File: config.mk
export PLATFORM = asap7
export DESIGN_NAME = gpio_input_conditioner
export DESIGN_NICKNAME = d
export VERILOG_FILES = /design/src/rtl/gpio_pkg.sv /design/src/rtl/gpio_in_bit.sv /design/src/rtl/gpio_input_conditioner.sv
export SDC_FILE = /design/constraint.sdc
export NUM_CORES = 1
export LEC_CHECK = 0
export BUFFER_PORTS_ARGS = -buffer_cell BUFx4_ASAP7_75t_R
export CORE_MARGIN = 1
export CORE_UTILIZATION = 51
export CORNER = TC
export CTS_CLUSTER_DIAMETER = 50
export DETAILED_ROUTE_END_ITERATION = 10
export HOLD_SLACK_MARGIN = 15.0
export PLACE_DENSITY = 0.83
export SKIP_LAST_GASP = 1
export SYNTH_ARGS = -nofsm -noshare
export SYNTH_HDL_FRONTEND = slang
export SYNTH_SLANG_ARGS = --single-unit
File: constraint.sdc
# times in ps, capacitances in fF
create_clock -name clk -period 308 [get_ports clk]
set_input_delay 61.6 -clock clk [delete_from_list [all_inputs] [get_ports clk]]
set_output_delay 61.6 -clock clk [all_outputs]
set_load 3 [all_outputs]
File: src/rtl/gpio_pkg.sv
// Shared types and constants for the GPIO input conditioning path.
package gpio_pkg;

  typedef enum logic {
    GPIO_INT_EDGE,
    GPIO_INT_LEVEL
  } gpio_int_mode_e;

  localparam int unsigned GPIO_SYNC_MIN      = 2;
  localparam int unsigned GPIO_CNT_W_DEFAULT = 8;

endpackage

File: src/rtl/gpio_in_bit.sv
// One GPIO input bit: synchroniser, optional glitch filter, edge detect, sticky status.
// The glitch filter counter exists only when GPIO_INPUT_FILTER_EN is defined.
module gpio_in_bit
  import gpio_pkg::*;
#(
  parameter int unsigned SYNC_STAGES = 2,
  parameter int unsigned CNT_W       = GPIO_CNT_W_DEFAULT
) (
  input  logic             clk_i,
  input  logic             rst_ni,
  input  logic             raw_i,
  input  logic             filt_en_i,
  input  logic [CNT_W-1:0] filt_thresh_i,
  input  logic             int_level_i,
  input  logic             int_pol_i,
  input  logic             int_both_i,
  input  logic             int_clr_i,
  input  logic             evt_mask_i,
  output logic             data_o,
  output logic             status_o
);

  if (SYNC_STAGES < GPIO_SYNC_MIN) begin : g_bad_sync
    $error("SYNC_STAGES must be at least 2");
  end

  logic [SYNC_STAGES-1:0] sync_q, sync_d;
  logic                   sync_bit;
  logic                   stable_q, stable_d;
  logic                   prev_q;
  logic                   status_q, status_d;
  logic                   rise, fall, evt;
  gpio_int_mode_e         mode;

  assign sync_bit = sync_q[SYNC_STAGES-1];

  always_comb sync_d = {sync_q[SYNC_STAGES-2:0], raw_i};

`ifdef GPIO_INPUT_FILTER_EN
  logic [CNT_W-1:0] cnt_q, cnt_d;

  // cnt never exceeds thresh, so it cannot wrap; >= covers a lowered thresh
  always_comb begin
    stable_d = stable_q;
    cnt_d    = '0;
    if (!filt_en_i) begin
      stable_d = sync_bit;
    end else if (sync_bit != stable_q) begin
      if (cnt_q >= filt_thresh_i) stable_d = sync_bit;
      else                        cnt_d    = cnt_q + 1'b1;
    end
  end

  always_ff @(posedge clk_i or negedge rst_ni) begin
    if (!rst_ni) cnt_q <= '0;
    else         cnt_q <= cnt_d;
  end
`else
  logic unused_filt;
  assign unused_filt = filt_en_i ^ (^filt_thresh_i);

  always_comb stable_d = sync_bit;
`endif

  always_comb begin
    mode = int_level_i ? GPIO_INT_LEVEL : GPIO_INT_EDGE;
    rise = stable_q & ~prev_q;
    fall = ~stable_q & prev_q;
    evt  = 1'b0;
    unique case (mode)
      GPIO_INT_LEVEL: evt = int_pol_i ? stable_q : ~stable_q;
      GPIO_INT_EDGE:  evt = int_both_i ? (rise | fall) : (int_pol_i ? rise : fall);
    endcase
    if (evt_mask_i) evt = 1'b0;
    // Edge events beat a simultaneous clear; a level clear drops status for one cycle
    status_d = (evt & ~(int_level_i & int_clr_i)) | (status_q & ~int_clr_i);
  end

  always_ff @(posedge clk_i or negedge rst_ni) begin
    if (!rst_ni) begin
      sync_q   <= '0;
      stable_q <= 1'b0;
      prev_q   <= 1'b0;
      status_q <= 1'b0;
    end else begin
      sync_q   <= sync_d;
      stable_q <= stable_d;
      prev_q   <= stable_q;
      status_q <= status_d;
    end
  end

  assign data_o   = stable_q;
  assign status_o = status_q;

endmodule

File: src/rtl/gpio_input_conditioner.sv
// GPIO input conditioner: per-bit conditioning, shared post-reset warm-up mask, irq reduction.
// Optional glitch filter selected by GPIO_INPUT_FILTER_EN.
module gpio_input_conditioner
  import gpio_pkg::*;
#(
  parameter int unsigned NUM_BITS    = 32,
  parameter int unsigned SYNC_STAGES = 2,
  parameter int unsigned CNT_W       = GPIO_CNT_W_DEFAULT
) (
  input  logic                clk,
  input  logic                reset_n,
  input  logic [NUM_BITS-1:0] i_raw,
  input  logic [NUM_BITS-1:0] filt_en,
  input  logic [CNT_W-1:0]    filt_thresh,
  input  logic [NUM_BITS-1:0] int_en,
  input  logic [NUM_BITS-1:0] int_level,
  input  logic [NUM_BITS-1:0] int_pol,
  input  logic [NUM_BITS-1:0] int_both,
  input  logic [NUM_BITS-1:0] int_clr,
  output logic [NUM_BITS-1:0] data_in,
  output logic [NUM_BITS-1:0] int_status,
  output logic                irq
);

  // Masking runs through the cycle in which a pin held high at reset first
  // shows its rise at the edge detector.
  localparam int unsigned WARM_END = SYNC_STAGES + 2;
  localparam int unsigned WARM_W   = $clog2(WARM_END + 1);

  logic [WARM_W-1:0] warm_q, warm_d;
  logic              evt_mask;

  assign evt_mask = (warm_q != WARM_W'(WARM_END));

  always_comb begin
    warm_d = warm_q;
    if (evt_mask) warm_d = warm_q + 1'b1;
  end

  always_ff @(posedge clk or negedge reset_n) begin
    if (!reset_n) warm_q <= '0;
    else          warm_q <= warm_d;
  end

  for (genvar b = 0; b < NUM_BITS; b++) begin : g_bit
    gpio_in_bit #(
      .SYNC_STAGES(SYNC_STAGES),
      .CNT_W      (CNT_W)
    ) u_bit (
      .clk_i        (clk),
      .rst_ni       (reset_n),
      .raw_i        (i_raw[b]),
      .filt_en_i    (filt_en[b]),
      .filt_thresh_i(filt_thresh),
      .int_level_i  (int_level[b]),
      .int_pol_i    (int_pol[b]),
      .int_both_i   (int_both[b]),
      .int_clr_i    (int_clr[b]),
      .evt_mask_i   (evt_mask),
      .data_o       (data_in[b]),
      .status_o     (int_status[b])
    );
  end

  assign irq = |(int_status & int_en);

endmodule

==> results.txt, run 1 <==
----------------------------------------------------
[Floorplan]
  Placement row count ... 52
  Die Area ... approximately 260 um2
  Horizontal extent of the die ... between 15 and 20 um
  Initial core utilization ... 51.5%
  Area of the core ... about 200 um2
  Ports ... around 300
  Vertical die dimension ... between 15 and 20 um

[GRT]
  First-pass GRT wire length ... around 3.4 mm
  Maximum number of pins on one net before global-route repair ... 37
  Global-route total usage across every layer ... around 10%
  Total congestion overflow ... 0
  Vias in the first global route ... approximately 7,400

[Worst setup path]
  Library cell contributing the largest single delay on the critical path ... DFFASRHQNx1_ASAP7_75t_R
  Critical Path Start ... g_bit[15].u_bit.status_o$_DFF_PN0_
  Critical path type ... flip-flop to primary output
  Worst Path Required ... 246 ps
  Kind of capture point of the worst setup path ... primary output
  Worst Path Max Fanout ... 3
  Cell seen most often among critical-path stages ... OR4x1_ASAP7_75t_R
  Sum of buffers and inverters on the critical path ... 2
  Startpoint of the lowest-slack register-to-register path ... warm_q[0]$_DFFE_PN0P_
  Critical Path Source Type ... flip-flop
  Crit-path max cell delay ... 61 ps
  Critical path cell sequence ... INVx2 -> AO22x1 -> AO221x1 -> OR4x1 -> OR4x1 -> BUFx6f
  WP data arrival ... around 320 ps
  Cell type group with the largest total delay on the critical path ... simple AND/OR/NAND/NOR gates

[Placed design]
  Port Buf Inserts ... around 260
  Gp weighted congestion ... between 0.5 and 0.6
  Placed wire-length estimate after detailed placement ... ~1.6 mm

[Logic synthesis]
  Total number of yosys warnings ... 1
  Summed instance area of the synthesized netlist ... 102 um2
  Syn avg cell area ... 0.162 um2
  Register area share after synthesis ... roughly three fifths
  Syn Inst Count ... 627
  Count of unique library cells instantiated by Yosys ... 24
  Flops & latches, synth ... approximately 160

[Pwr]
  Ratio of total power to cell area ... ~9600 nW/um2
  VDD IR-drop max ... ~0.0037 V
  Post-layout total power ... about 1.5 mW
  Leakage ... roughly 110 nW

[STA]
  Setup violation total in the final timing report ... 1
  Slew HR ... about 55%
  Max-slew violation total from the final report ... 0
  Slew @ Worst Pin ... approximately 140 ps
  Worst Setup Slack, final ... -73.3 ps
  Final worst clock skew ... between 5 and 6 ps
  Final worst-path cycle share ... 124%
  Setup TNS Final ... -73.3 ps
  RSZ-0062 raised after global routing ... yes
  Peak Freq ... ~2.6 GHz
  Final Hold Fails ... 0
  Min Clock Period, post-route ... about 380 ps

[Drt]
  Final wirelength ... between 2 and 2.5 mm
  Post-route DRC violation count ... 0
  Count of nets left with antenna violations after detail routing ... 0
  Post-detailed-route wirelength per cell ... approximately 1.7 um
  Sum of M3 wire segment lengths after detailed routing ... about 1.1 mm
  Vias per std cell ... approximately 5.6
  Router iterations before antenna repair ... 2
  Via count ... slightly above 7,000
  Length of routed wiring on M2 ... roughly 630 um
  Initial DRC count ... 190
  M4 Wirelength ... approximately 250 um

[Clock network]
  Cell at the root of the clock tree ... BUFx4_ASAP7_75t_R
  H-tree level count ... 4
  TritonCTS Buffers ... 17
  Clock transition at the registers of the reported paths ... ~17 ps
  Maximum buffer depth of the clock tree ... 2
  Total clock sinks ... between 150 and 200
  Setup fix buffers added after clock tree synthesis ... 0
  Clock tree from TritonCTS ... built
  Clock latency on the worst-skew pair ... between 80 and 90 ps

[Final layout]
  Antenna fix cells ... 0
  Area of the multi-input gates ... roughly 28 um2
  Final core utilization ... slightly below 80%
  Net count reported at finish ... around 1,400
  Share of final-layout standard cells stronger than drive strength 1 ... around half
  Fill count ... ~830
  Signed area change from the synthesized netlist to the final layout ... 49.9%
  Sequential Area ... a little over 60 um2

[Hold path]
  HP Start ... i_raw[8]
  Class of the tightest hold or removal check ... primary input to flip-flop

[Status]
  Violated checks ... setup timing
  Result of the run ... complete, but fails checks

[Flow run]
  Max cap viols ... 0

----------------------------------------------------
==> tightest hold or removal path, delay by kind of cell <==
family	cells	cell delay [ps]
buffers and inverters	3	57
==> worst paths after layout <==
path | cells past startpoint | slack (ps) | end
setup reg to reg | 6 | 35 | g_bit[20].u_bit.status_o$_DFF_PN0_
hold / removal | 3 | 20 | g_bit[8].u_bit.sync_q[0]$_DFF_PN0_
max in group asynchronous | 3 | 219 | g_bit[15].u_bit.status_o$_DFF_PN0_
hold reg to reg | 1 | 41 | g_bit[11].u_bit.data_o$_DFF_PN0_
min in group asynchronous | 3 | 21 | g_bit[24].u_bit.prev_q$_DFF_PN0_
setup / recovery | 6 | -73 | irq
==> area by class of cell <==
type,count,share of cell area [%]
Clock buffer,19,2.45
Clock inverter,13,1.49
Inverter,162,4.73
Multi-Input combinational cell,232,18.1
Sequential cell,163,40.4
Tap cell,104,1.99
Tie cell,163,4.67
Timing Repair Buffer,437,26.1
==> flip-flops by register name, indices dropped and copies added (netlist names) <==
name and count:
g_bit.u_bit.sync_q 64, g_bit.u_bit.data_o 32, g_bit.u_bit.prev_q 32, g_bit.u_bit.status_o 32, warm_q 3
==> power by group <==
group          switching (mW)  internal [mW]  total [mW]
registers              0.0201          0.541       0.562
clock network           0.269          0.280       0.548
logic                   0.145          0.208       0.354
total                   0.434           1.03        1.46
==> routing by layer <==
metal | track usage [%] | part of all wire [%] | up-vias
M1 | - | - | 2784
M2 | 18.7 | 28 | 3774
M3 | 22.2 | 52 | 496
M4 | 4.53 | 12 | 179
M5 | 5.50 | 8.0 | 0
M6 | 0 | 0 | 0
M7 | 0 | 0 | -
==> placed cells by master (no fill, tap or decap), types with 2 or more instances in the layout <==
cell and n:
BUFx10_ASAP7_75t_R 17, OAI21x1_ASAP7_75t_R 32, INVx5_ASAP7_75t_R 4, AO21x1_ASAP7_75t_R 18
OR2x2_ASAP7_75t_R 14, AO22x1_ASAP7_75t_R 9, DFFASRHQNx1_ASAP7_75t_R 163, INVx3_ASAP7_75t_R 4
OA21x2_ASAP7_75t_R 14, NOR2x1_ASAP7_75t_R 18, OR4x1_ASAP7_75t_R 3, INVx1_ASAP7_75t_R 154
INVx2_ASAP7_75t_R 6, BUFx3_ASAP7_75t_R 12, OR3x1_ASAP7_75t_R 16, XOR2x2_ASAP7_75t_R 49
BUFx2_ASAP7_75t_R 163, TIEHIx1_ASAP7_75t_R 163, INVx6_ASAP7_75t_R 3, XNOR2x2_ASAP7_75t_R 17
CKINVDCx6p67_ASAP7_75t_R 3, AO32x1_ASAP7_75t_R 16, BUFx4_ASAP7_75t_R 258, BUFx6f_ASAP7_75t_R 5
AND3x1_ASAP7_75t_R 16, AND2x2_ASAP7_75t_R 2, AO221x1_ASAP7_75t_R 6
==> synthesized netlist by cell type <==
master,count,area (um2)
XNOR2x2_ASAP7_75t_R,17,2.73
DFFASRHQNx1_ASAP7_75t_R,163,61.8
BUFx4f_ASAP7_75t_R,1,0.117
OA21x2_ASAP7_75t_R,14,1.43
INVx1_ASAP7_75t_R,154,6.74
BUFx2_ASAP7_75t_R,66,4.81
INVx2_ASAP7_75t_R,6,0.350
AO32x1_ASAP7_75t_R,16,1.87
OAI21x1_ASAP7_75t_R,32,3.73
BUFx6f_ASAP7_75t_R,1,0.146
AO21x1_ASAP7_75t_R,18,1.57
BUFx3_ASAP7_75t_R,1,0.0875
AND3x4_ASAP7_75t_R,1,0.204
AO22x1_ASAP7_75t_R,10,1.31
OR4x1_ASAP7_75t_R,3,0.306
NOR2x1_ASAP7_75t_R,18,1.57
TIEHIx1_ASAP7_75t_R,1,0.0437
OR3x1_ASAP7_75t_R,16,1.40
OR2x2_ASAP7_75t_R,14,1.22
INVx3_ASAP7_75t_R,2,0.146
AO221x1_ASAP7_75t_R,6,0.875
AND2x2_ASAP7_75t_R,2,0.175
AND3x1_ASAP7_75t_R,16,1.40
XOR2x2_ASAP7_75t_R,49,7.86
==> kinds of logic (layout without fill, tap and decap cells) <==
logic type | after synthesis | after routing | synth area share [%]
AO/OA/AOI/OAI | 96 | 96 | 10.6
XOR/XNOR | 66 | 66 | 10.4
buffers and inverters | 231 | 631 | 12.2
other | 1 | 163 | 0.0429
AND/OR/NAND/NOR | 70 | 70 | 6.17
flip-flops | 163 | 163 | 60.6
==> what timing repair did <==
item                       in CTS  in global routing
pin swaps                       2                  1
hold endpoints to repair       96                 19
resized for setup               3                  0
hold buffers                  144                 19
setup endpoints to repair       1                  1
==> per-stage QoR <==
stage                     hold slack (ps)  instance area (um2)  setup slack (ps)  std cells
after floorplan                      40.4                  109              37.8        789
final                                19.9                  153             -73.3       1293
after global routing                 15.0                  153             -83.4       1293
after CTS                            15.4                  151             -77.1       1274
after global placement               46.6                  135             -13.8       1098
after detailed placement             46.9                  135             -14.2       1098
Power figures use the tool's default switching activity.
==> run 2: changes to the inputs <==
--- a/config.mk
+++ b/config.mk
@@ -6,7 +6,7 @@
 export NUM_CORES = 1
 export LEC_CHECK = 0
 export BUFFER_PORTS_ARGS = -buffer_cell BUFx4_ASAP7_75t_R
-export CORE_MARGIN = 1
+export CORE_MARGIN = 2
 export CORE_UTILIZATION = 51
 export CORNER = TC
 export CTS_CLUSTER_DIAMETER = 50
==> results.txt, run 2 (same netlist as run 1, synthesis figures left out) <==
----------------------------------------------------
[STA]
  Worst Setup Slack, final ... -73.8 ps (-0.433 ps)
  Setup violation total in the final timing report ... 1 (unchanged)
  Slew @ Worst Pin ... 148 ps (+4.45 ps)
  Min Clock Period, post-route ... 382 ps (+0.433 ps)
  Final Hold Fails ... 0 (unchanged)
  Max-slew violation total from the final report ... 0 (unchanged)
  Setup TNS Final ... -73.8 ps (-0.433 ps)
  Slew HR ... 53.9% (-1.4 points)
  Final worst-path cycle share ... 124% (+0.14 points)
  Final worst clock skew ... 6.16 ps (+0.365 ps)
  Peak Freq ... 2.62 GHz (-0.11%)
  RSZ-0062 raised after global routing ... yes

[Clock network]
  Clock tree from TritonCTS ... built
  Cell at the root of the clock tree ... BUFx4_ASAP7_75t_R
  Clock transition at the registers of the reported paths ... 20 ps (+3 ps)
  H-tree level count ... 4 (unchanged)
  Maximum buffer depth of the clock tree ... 2 (unchanged)
  TritonCTS Buffers ... 17 (unchanged)
  Total clock sinks ... 163 (unchanged)
  Clock latency on the worst-skew pair ... 85 ps (about the same)

[Floorplan]
  Area of the core ... 193 um2 (-2.3%)
  Vertical die dimension ... 18.1 um (+12%)
  Ports ... 299 (unchanged)
  Placement row count ... 51 (-1.9%)
  Initial core utilization ... 52.7% (+1.2 points)
  Horizontal extent of the die ... 18.1 um (+12%)
  Die Area ... 329 um2 (+26%)

[Drt]
  Final wirelength ... 2.55 mm (+16%)
  Router iterations before antenna repair ... 3 (+1)
  Via count ... 7,293 (+0.83%)
  Post-route DRC violation count ... 0 (unchanged)
  Initial DRC count ... 170 (-11%)
  Vias per std cell ... 5.67 (+1.4%)
  Count of nets left with antenna violations after detail routing ... 0 (unchanged)
  Post-detailed-route wirelength per cell ... 1.98 um (+17%)

[Pwr]
  Part of the total power dissipated in the clock network ... 36.9% (-0.6 points)
  Sequential fraction of design power ... 38.6% (+0.2 points)
  Switch share ... 30.0% (+0.36 points)
  Leakage ... 107 nW (-0.46%)
  Ratio of total power to cell area ... 9550 nW/um2 (-0.29%)
  Post-layout total power ... 1.46 mW (-0.55%)
  Combinational Power Share ... 24.5% (+0.3 points)
  VDD IR-drop max ... 0.00447 V (+20%)
  Net Sw Power ... 0.437 mW (+0.66%)
  Internal Pwr Total ... 1.02 mW (-1.1%)

[Placed design]
  Placed wire-length estimate after detailed placement ... 1.92 mm (+16%)
  Gp weighted congestion ... 0.570 (+3.1%)
  Placed Instances ... 1,093 (-0.46%)
  Post-placement cell area ... 135 um2 (-0.11%)
  Port Buf Inserts ... 258 (unchanged)

[Worst setup path]
  R2R Setup Slk ... 22 ps (-13 ps)
  R2R depth ... 6 (unchanged)
  Startpoint of the lowest-slack register-to-register path ... warm_q[0]$_DFFE_PN0P_
  Endpoint of the worst-slack reg-to-reg timing path ... g_bit[15].u_bit.status_o$_DFF_PN0_
  Critical Path Source Type ... flip-flop
  Kind of capture point of the worst setup path ... primary output
  Sum of buffers and inverters on the critical path ... 2 (unchanged)
  Worst Path Required ... 246 ps (about the same)
  Critical path type ... flip-flop to primary output
  Cell seen most often among critical-path stages ... OR4x1_ASAP7_75t_R
  Critical path cell sequence ... INVx2 -> AO22x2 -> AO221x1 -> OR4x1 -> OR4x1 -> BUFx6f
  Crit-path max cell delay ... 60 ps (about the same)
  Library cell contributing the largest single delay on the critical path ... DFFASRHQNx1_ASAP7_75t_R
  Worst Path Max Fanout ... 2 (-1)
  Depth of the critical timing path with buffers and inverters included ... 6 (unchanged)
  Cell type group with the largest total delay on the critical path ... simple AND/OR/NAND/NOR gates
  WP data arrival ... 320 ps (about the same)

[Status]
  Violated checks ... setup timing
  Result of the run ... complete, but fails checks

[Final layout]
  Fill count ... 787 (-5.0%)
  Max reg flops ... 64 (unchanged)
  Net count reported at finish ... 1,405 (-0.35%)
  Antenna fix cells ... 0 (unchanged)
  Signed area change from the synthesized netlist to the final layout ... 49.6%
  Commonest cells after routing, fill and taps aside ... 258 x BUFx4_ASAP7_75t_R, 163 x DFFASRHQNx1_ASAP7_75t_R, 163 x TIEHIx1_ASAP7_75t_R
  Register ranked first by flip-flop count ... g_bit.u_bit.sync_q
  Final core utilization ... 78.8% (+1.6 points)
  Final instance area ... 152 um2 (-0.26%)
  Number of non-filler instances in the completed layout ... 1,286 (-0.54%)
  Most common cell after layout, fill and taps aside ... BUFx4_ASAP7_75t_R
  Share of final-layout standard cells stronger than drive strength 1 ... 48.2% (-0.13 points)

[GRT]
  First-pass GRT wire length ... 3.75 mm (+9.4%)
  Maximum number of pins on one net before global-route repair ... 46 (+24%)
  Total congestion overflow ... 0 (unchanged)
  Global-route total usage across every layer ... 9.12% (-1.2 points)
  Vias in the first global route ... 7,299 (-1.7%)

[Flow run]
  Max cap viols ... 0 (unchanged)

[Hold path]
  Hold EP ... g_bit[26].u_bit.sync_q[0]$_DFF_PN0_
  HP Start ... i_raw[26]
  Class of the tightest hold or removal check ... primary input to flip-flop
  Min-Delay Path Depth ... 3 (unchanged)

----------------------------------------------------
run 2: cell types whose count changed in the layout (fill, tap and decap cells not counted), moves of 2 or more:
cell                delta
BUFx2_ASAP7_75t_R      -2
BUFx3_ASAP7_75t_R      -5
BUFx6f_ASAP7_75t_R     +3
INVx4_ASAP7_75t_R      +2
run 2: worst max path at each step:
stage	slack [ps]	startpoint	endpoint
2_1_floorplan	38	g_bit[29].u_bit.status_o$_DFF_PN0_	irq
3_3_place_gp	-15	int_en[31]	irq
3_5_place_dp	-16	int_en[31]	irq
4_1_cts	-79	g_bit[17].u_bit.status_o$_DFF_PN0_	irq
5_1_grt	-87	g_bit[30].u_bit.status_o$_DFF_PN0_	irq
6_report	-74	g_bit[30].u_bit.status_o$_DFF_PN0_	irq
run 2: final cells by class:
cell class	instances	area [um2]	share of cell area (%)
flip-flops and latches	163	61.8	40.6
tie cells	163	7.13	4.68
repair buffers	432	39.7	26.0
clock inverters	13	2.27	1.49
inverters	162	7.23	4.75
well taps	102	2.97	1.95
clock buffers	19	3.62	2.37
multi-input cells	232	27.7	18.2
run 2: metrics by stage:
step | setup WS, ps | hold slack (ps)
finish | -73.8 | 20.1
global route | -87.4 | 15.1
CTS | -79.1 | 15.6
detailed placement | -15.5 | 46.9
global placement | -15.3 | 46.6
floorplan | 37.8 | 40.4
run 2: timing repair:
item                                   4_1_cts  5_1_grt
pin swaps                                    4        1
endpoints found under the hold margin      105       15
gates resized for setup                      4        0
setup endpoints to repair                    1        1
setup buffers                                1        0
hold buffers                               145       15
run 2: per-layer routing:
metal / up-vias / wire length [um] / GRT usage [%]
M1: 2774 / - / -
M2: 3851 / 720 / 15.8
M3: 492 / 1270 / 19.0
M4: 176 / 316 / 4.90
M5: 0 / 243 / 5.25
M6: 0 / 0 / 0
M7: - / 0 / 0
run 2: power by group through the flow:
| stage | Sequential, mW | Combinational, mW | Clock, mW |
|---|---|---|---|
| 6_report | 0.561 | 0.357 | 0.537 |
| 5_1_grt | 0.563 | 0.373 | 0.562 |
| 4_1_cts | 0.562 | 0.351 | 0.540 |
| 3_5_place_dp | 0.573 | 0.308 | 0 |
| 3_3_place_gp | 0.572 | 0.304 | 0 |
| 2_1_floorplan | 0.571 | 0.187 | 0 |
run 2: worst register-to-register path: stages (launching register included):
cell	delay (ps)
DFFASRHQNx1_ASAP7_75t_R	74
AND3x4_ASAP7_75t_R	60
BUFx6f_ASAP7_75t_R	40
OA21x2_ASAP7_75t_R	30
AO21x1_ASAP7_75t_R	19
AO32x1_ASAP7_75t_R	25
BUFx2_ASAP7_75t_R	19
==> run 3: changes to the inputs <==
--- a/config.mk
+++ b/config.mk
@@ -6,6 +6,7 @@
 export NUM_CORES = 1
 export LEC_CHECK = 0
 export BUFFER_PORTS_ARGS = -buffer_cell BUFx4_ASAP7_75t_R
+export CORE_ASPECT_RATIO = 1.5
 export CORE_MARGIN = 2
 export CORE_UTILIZATION = 51
 export CORNER = TC
==> results.txt, run 3 (same netlist as run 1, synthesis figures left out) <==
----------------------------------------------------
[Status]
  Result of the run ... complete, but fails checks
  Violated checks ... setup timing

[STA]
  Peak Freq ... 2.56 GHz (-2.2%)
  Max-slew violation total from the final report ... 0 (unchanged)
  Min Clock Period, post-route ... 390 ps (+8.60 ps)
  Slew @ Worst Pin ... 142 ps (-5.35 ps)
  Final worst-path cycle share ... 127% (+2.8 points)
  Final worst clock skew ... 6.20 ps (+0.0382 ps)
  Final Hold Fails ... 0 (unchanged)
  Worst Setup Slack, final ... -82.4 ps (-8.60 ps)
  Slew HR ... 55.5% (+1.7 points)
  Setup violation total in the final timing report ... 1 (unchanged)
  RSZ-0062 raised after global routing ... yes

[Drt]
  Post-detailed-route wirelength per cell ... 1.86 um (-6.2%)
  Final wirelength ... 2.45 mm (-3.8%)
  Post-route DRC violation count ... 0 (unchanged)
  Count of nets left with antenna violations after detail routing ... 0 (unchanged)
  Initial DRC count ... 155 (-8.8%)
  Router iterations before antenna repair ... 4 (+1)
  Via count ... 7,237 (-0.77%)
  Vias per std cell ... 5.49 (-3.3%)

[Worst setup path]
  Critical path cell sequence ... INVx3 -> AO22x2 -> AO221x1 -> OR4x1 -> OR4x1 -> BUFx6f
  Startpoint of the lowest-slack register-to-register path ... warm_q[0]$_DFFE_PN0P_
  WP data arrival ... 329 ps (+9 ps)
  Kind of capture point of the worst setup path ... primary output
  Endpoint of the worst-slack reg-to-reg timing path ... g_bit[8].u_bit.status_o$_DFF_PN0_
  Crit-path max cell delay ... 62 ps (+2 ps)
  Library cell contributing the largest single delay on the critical path ... DFFASRHQNx1_ASAP7_75t_R
  Critical path type ... flip-flop to primary output
  Worst Path Required ... 246 ps (about the same)
  Worst Path Max Fanout ... 2 (unchanged)
  R2R Setup Slk ... 11 ps (-11 ps)
  R2R depth ... 5 (-1)
  Critical Path Source Type ... flip-flop
  Cell seen most often among critical-path stages ... OR4x1_ASAP7_75t_R

[Floorplan]
  Placement row count ... 63 (+24%)
  Horizontal extent of the die ... 15.5 um (-14%)
  Vertical die dimension ... 21.3 um (+18%)
  Die Area ... 331 um2 (+0.70%)
  Ports ... 299 (unchanged)
  Area of the core ... 195 um2 (+0.72%)
  Initial core utilization ... 52.3% (-0.38 points)

[GRT]
  Global-route total usage across every layer ... 8.91% (-0.21 points)
  Maximum number of pins on one net before global-route repair ... 50 (+8.7%)
  First-pass GRT wire length ... 3.69 mm (-1.7%)
  Total congestion overflow ... 0 (unchanged)
  Vias in the first global route ... 7,226 (-1.0%)

[Placed design]
  Placed wire-length estimate after detailed placement ... 1.90 mm (-0.97%)
  Placement Setup Slack ... -27.7 ps (-12.1 ps)
  Port Buf Inserts ... 258 (unchanged)
  Gp weighted congestion ... 0.581 (+1.9%)

[Pwr]
  VDD IR-drop max ... 0.00435 V (-2.6%)
  Post-layout total power ... 1.47 mW (+0.70%)
  Internal Pwr Total ... 1.06 mW (+4.0%)
  Switch share ... 27.7% (-2.3 points)
  Part of the total power dissipated in the clock network ... 37.3% (+0.4 points)
  Ratio of total power to cell area ... 9590 nW/um2 (+0.39%)
  Leakage ... 107 nW (+0.12%)
  Combinational Power Share ... 24.4% (about the same)
  Net Sw Power ... 0.407 mW (-7.0%)
  Sequential fraction of design power ... 38.3% (-0.3 points)

[Flow run]
  Max cap viols ... 0 (unchanged)

[Clock network]
  Clock tree from TritonCTS ... built
  Clock latency on the worst-skew pair ... 85 ps (about the same)
  Maximum buffer depth of the clock tree ... 2 (unchanged)
  H-tree level count ... 4 (unchanged)
  Clock transition at the registers of the reported paths ... 16 ps (-4 ps)
  Cell at the root of the clock tree ... BUFx4_ASAP7_75t_R
  TritonCTS Buffers ... 17 (unchanged)
  Total clock sinks ... 163 (unchanged)

[Final layout]
  Commonest cells after routing, fill and taps aside ... 258 x BUFx4_ASAP7_75t_R, 172 x BUFx2_ASAP7_75t_R, 163 x DFFASRHQNx1_ASAP7_75t_R, 163 x TIEHIx1_ASAP7_75t_R, 154 x INVx1_ASAP7_75t_R
  Fill count ... 880 (+12%)
  Most common cell after layout, fill and taps aside ... BUFx4_ASAP7_75t_R
  Antenna fix cells ... 0 (unchanged)
  Max reg flops ... 64 (unchanged)
  Net count reported at finish ... 1,414 (+0.64%)
  Register ranked first by flip-flop count ... g_bit.u_bit.sync_q
  Share of final-layout standard cells stronger than drive strength 1 ... 48.6% (+0.39 points)
  Signed area change from the synthesized netlist to the final layout ... 50.0%
  Final core utilization ... 78.5% (-0.32 points)

[Hold path]
  Class of the tightest hold or removal check ... primary input to asynchronous set/reset pin

----------------------------------------------------
[run 3: changes by cell type in the layout (fill, tap and decap cells not counted), sizes merged]
cell and change:
CKINVDC -4, BUF +13
[run 3: power groups by stage]
stage | combinational (mW) | clock (mW) | sequential (mW)
3_3_place_gp | 0.303 | 0 | 0.572
5_1_grt | 0.374 | 0.573 | 0.564
6_report | 0.357 | 0.546 | 0.562
2_1_floorplan | 0.187 | 0 | 0.571
4_1_cts | 0.350 | 0.552 | 0.563
3_5_place_dp | 0.307 | 0 | 0.573
[run 3: layer usage]
metal	global-route usage, %	vias to the layer above	routed length, um
M7	0	-	0
M4	4.71	207	273
M3	17.9	465	1180
M5	7.23	4	320
M6	0	0	0
M2	14.3	3769	673
M1	-	2792	-
[run 3: worst max path at each step]
stage          slack (ps)  end                          startpoint  depth (start not counted)
2_1_floorplan          38  irq  g_bit[29].u_bit.status_o$_DFF_PN0_                          5
3_3_place_gp          -27  irq                          int_en[31]                          6
3_5_place_dp          -28  irq                          int_en[31]                          6
4_1_cts               -94  irq  g_bit[30].u_bit.status_o$_DFF_PN0_                          6
5_1_grt               -95  irq  g_bit[31].u_bit.status_o$_DFF_PN0_                          6
6_report              -82  irq  g_bit[17].u_bit.status_o$_DFF_PN0_                          6
[run 3: layout make-up]
class	count	area [um2]	area share [%]
sequential	163	61.8	40.4
inverter	162	7.23	4.73
tap	126	3.67	2.40
timing repair buffer	441	40.1	26.2
clock inverter	9	0.816	0.534
clock buffer	23	4.40	2.88
multi-input combinational	232	27.7	18.1
tie	163	7.13	4.66
[run 3: timing repair]
action,CTS,global route
hold endpoints to repair,104,26
endpoints found under the setup margin,1,1
gates resized for setup,3,1
setup buffers,1,1
hold buffers,145,26
pin swaps,3,2
[run 3: critical path, delay by kind of cell, from the launching register on]
family,cells,cell delay [ps]
buf+inv,2,30
flops,1,62
compound gates,2,60
simple gates,2,89
[run 3: stage by stage]
stage	setup TNS [ps]	instances	cell area, um2	hold slack (ps)
2_1_floorplan	0	789	109	40.4
3_3_place_gp	-27.0	1114	135	46.6
3_5_place_dp	-27.7	1114	135	46.9
4_1_cts	-93.7	1292	151	15.8
5_1_grt	-95.4	1319	153	15.0
6_report	-82.4	1319	153	20.3
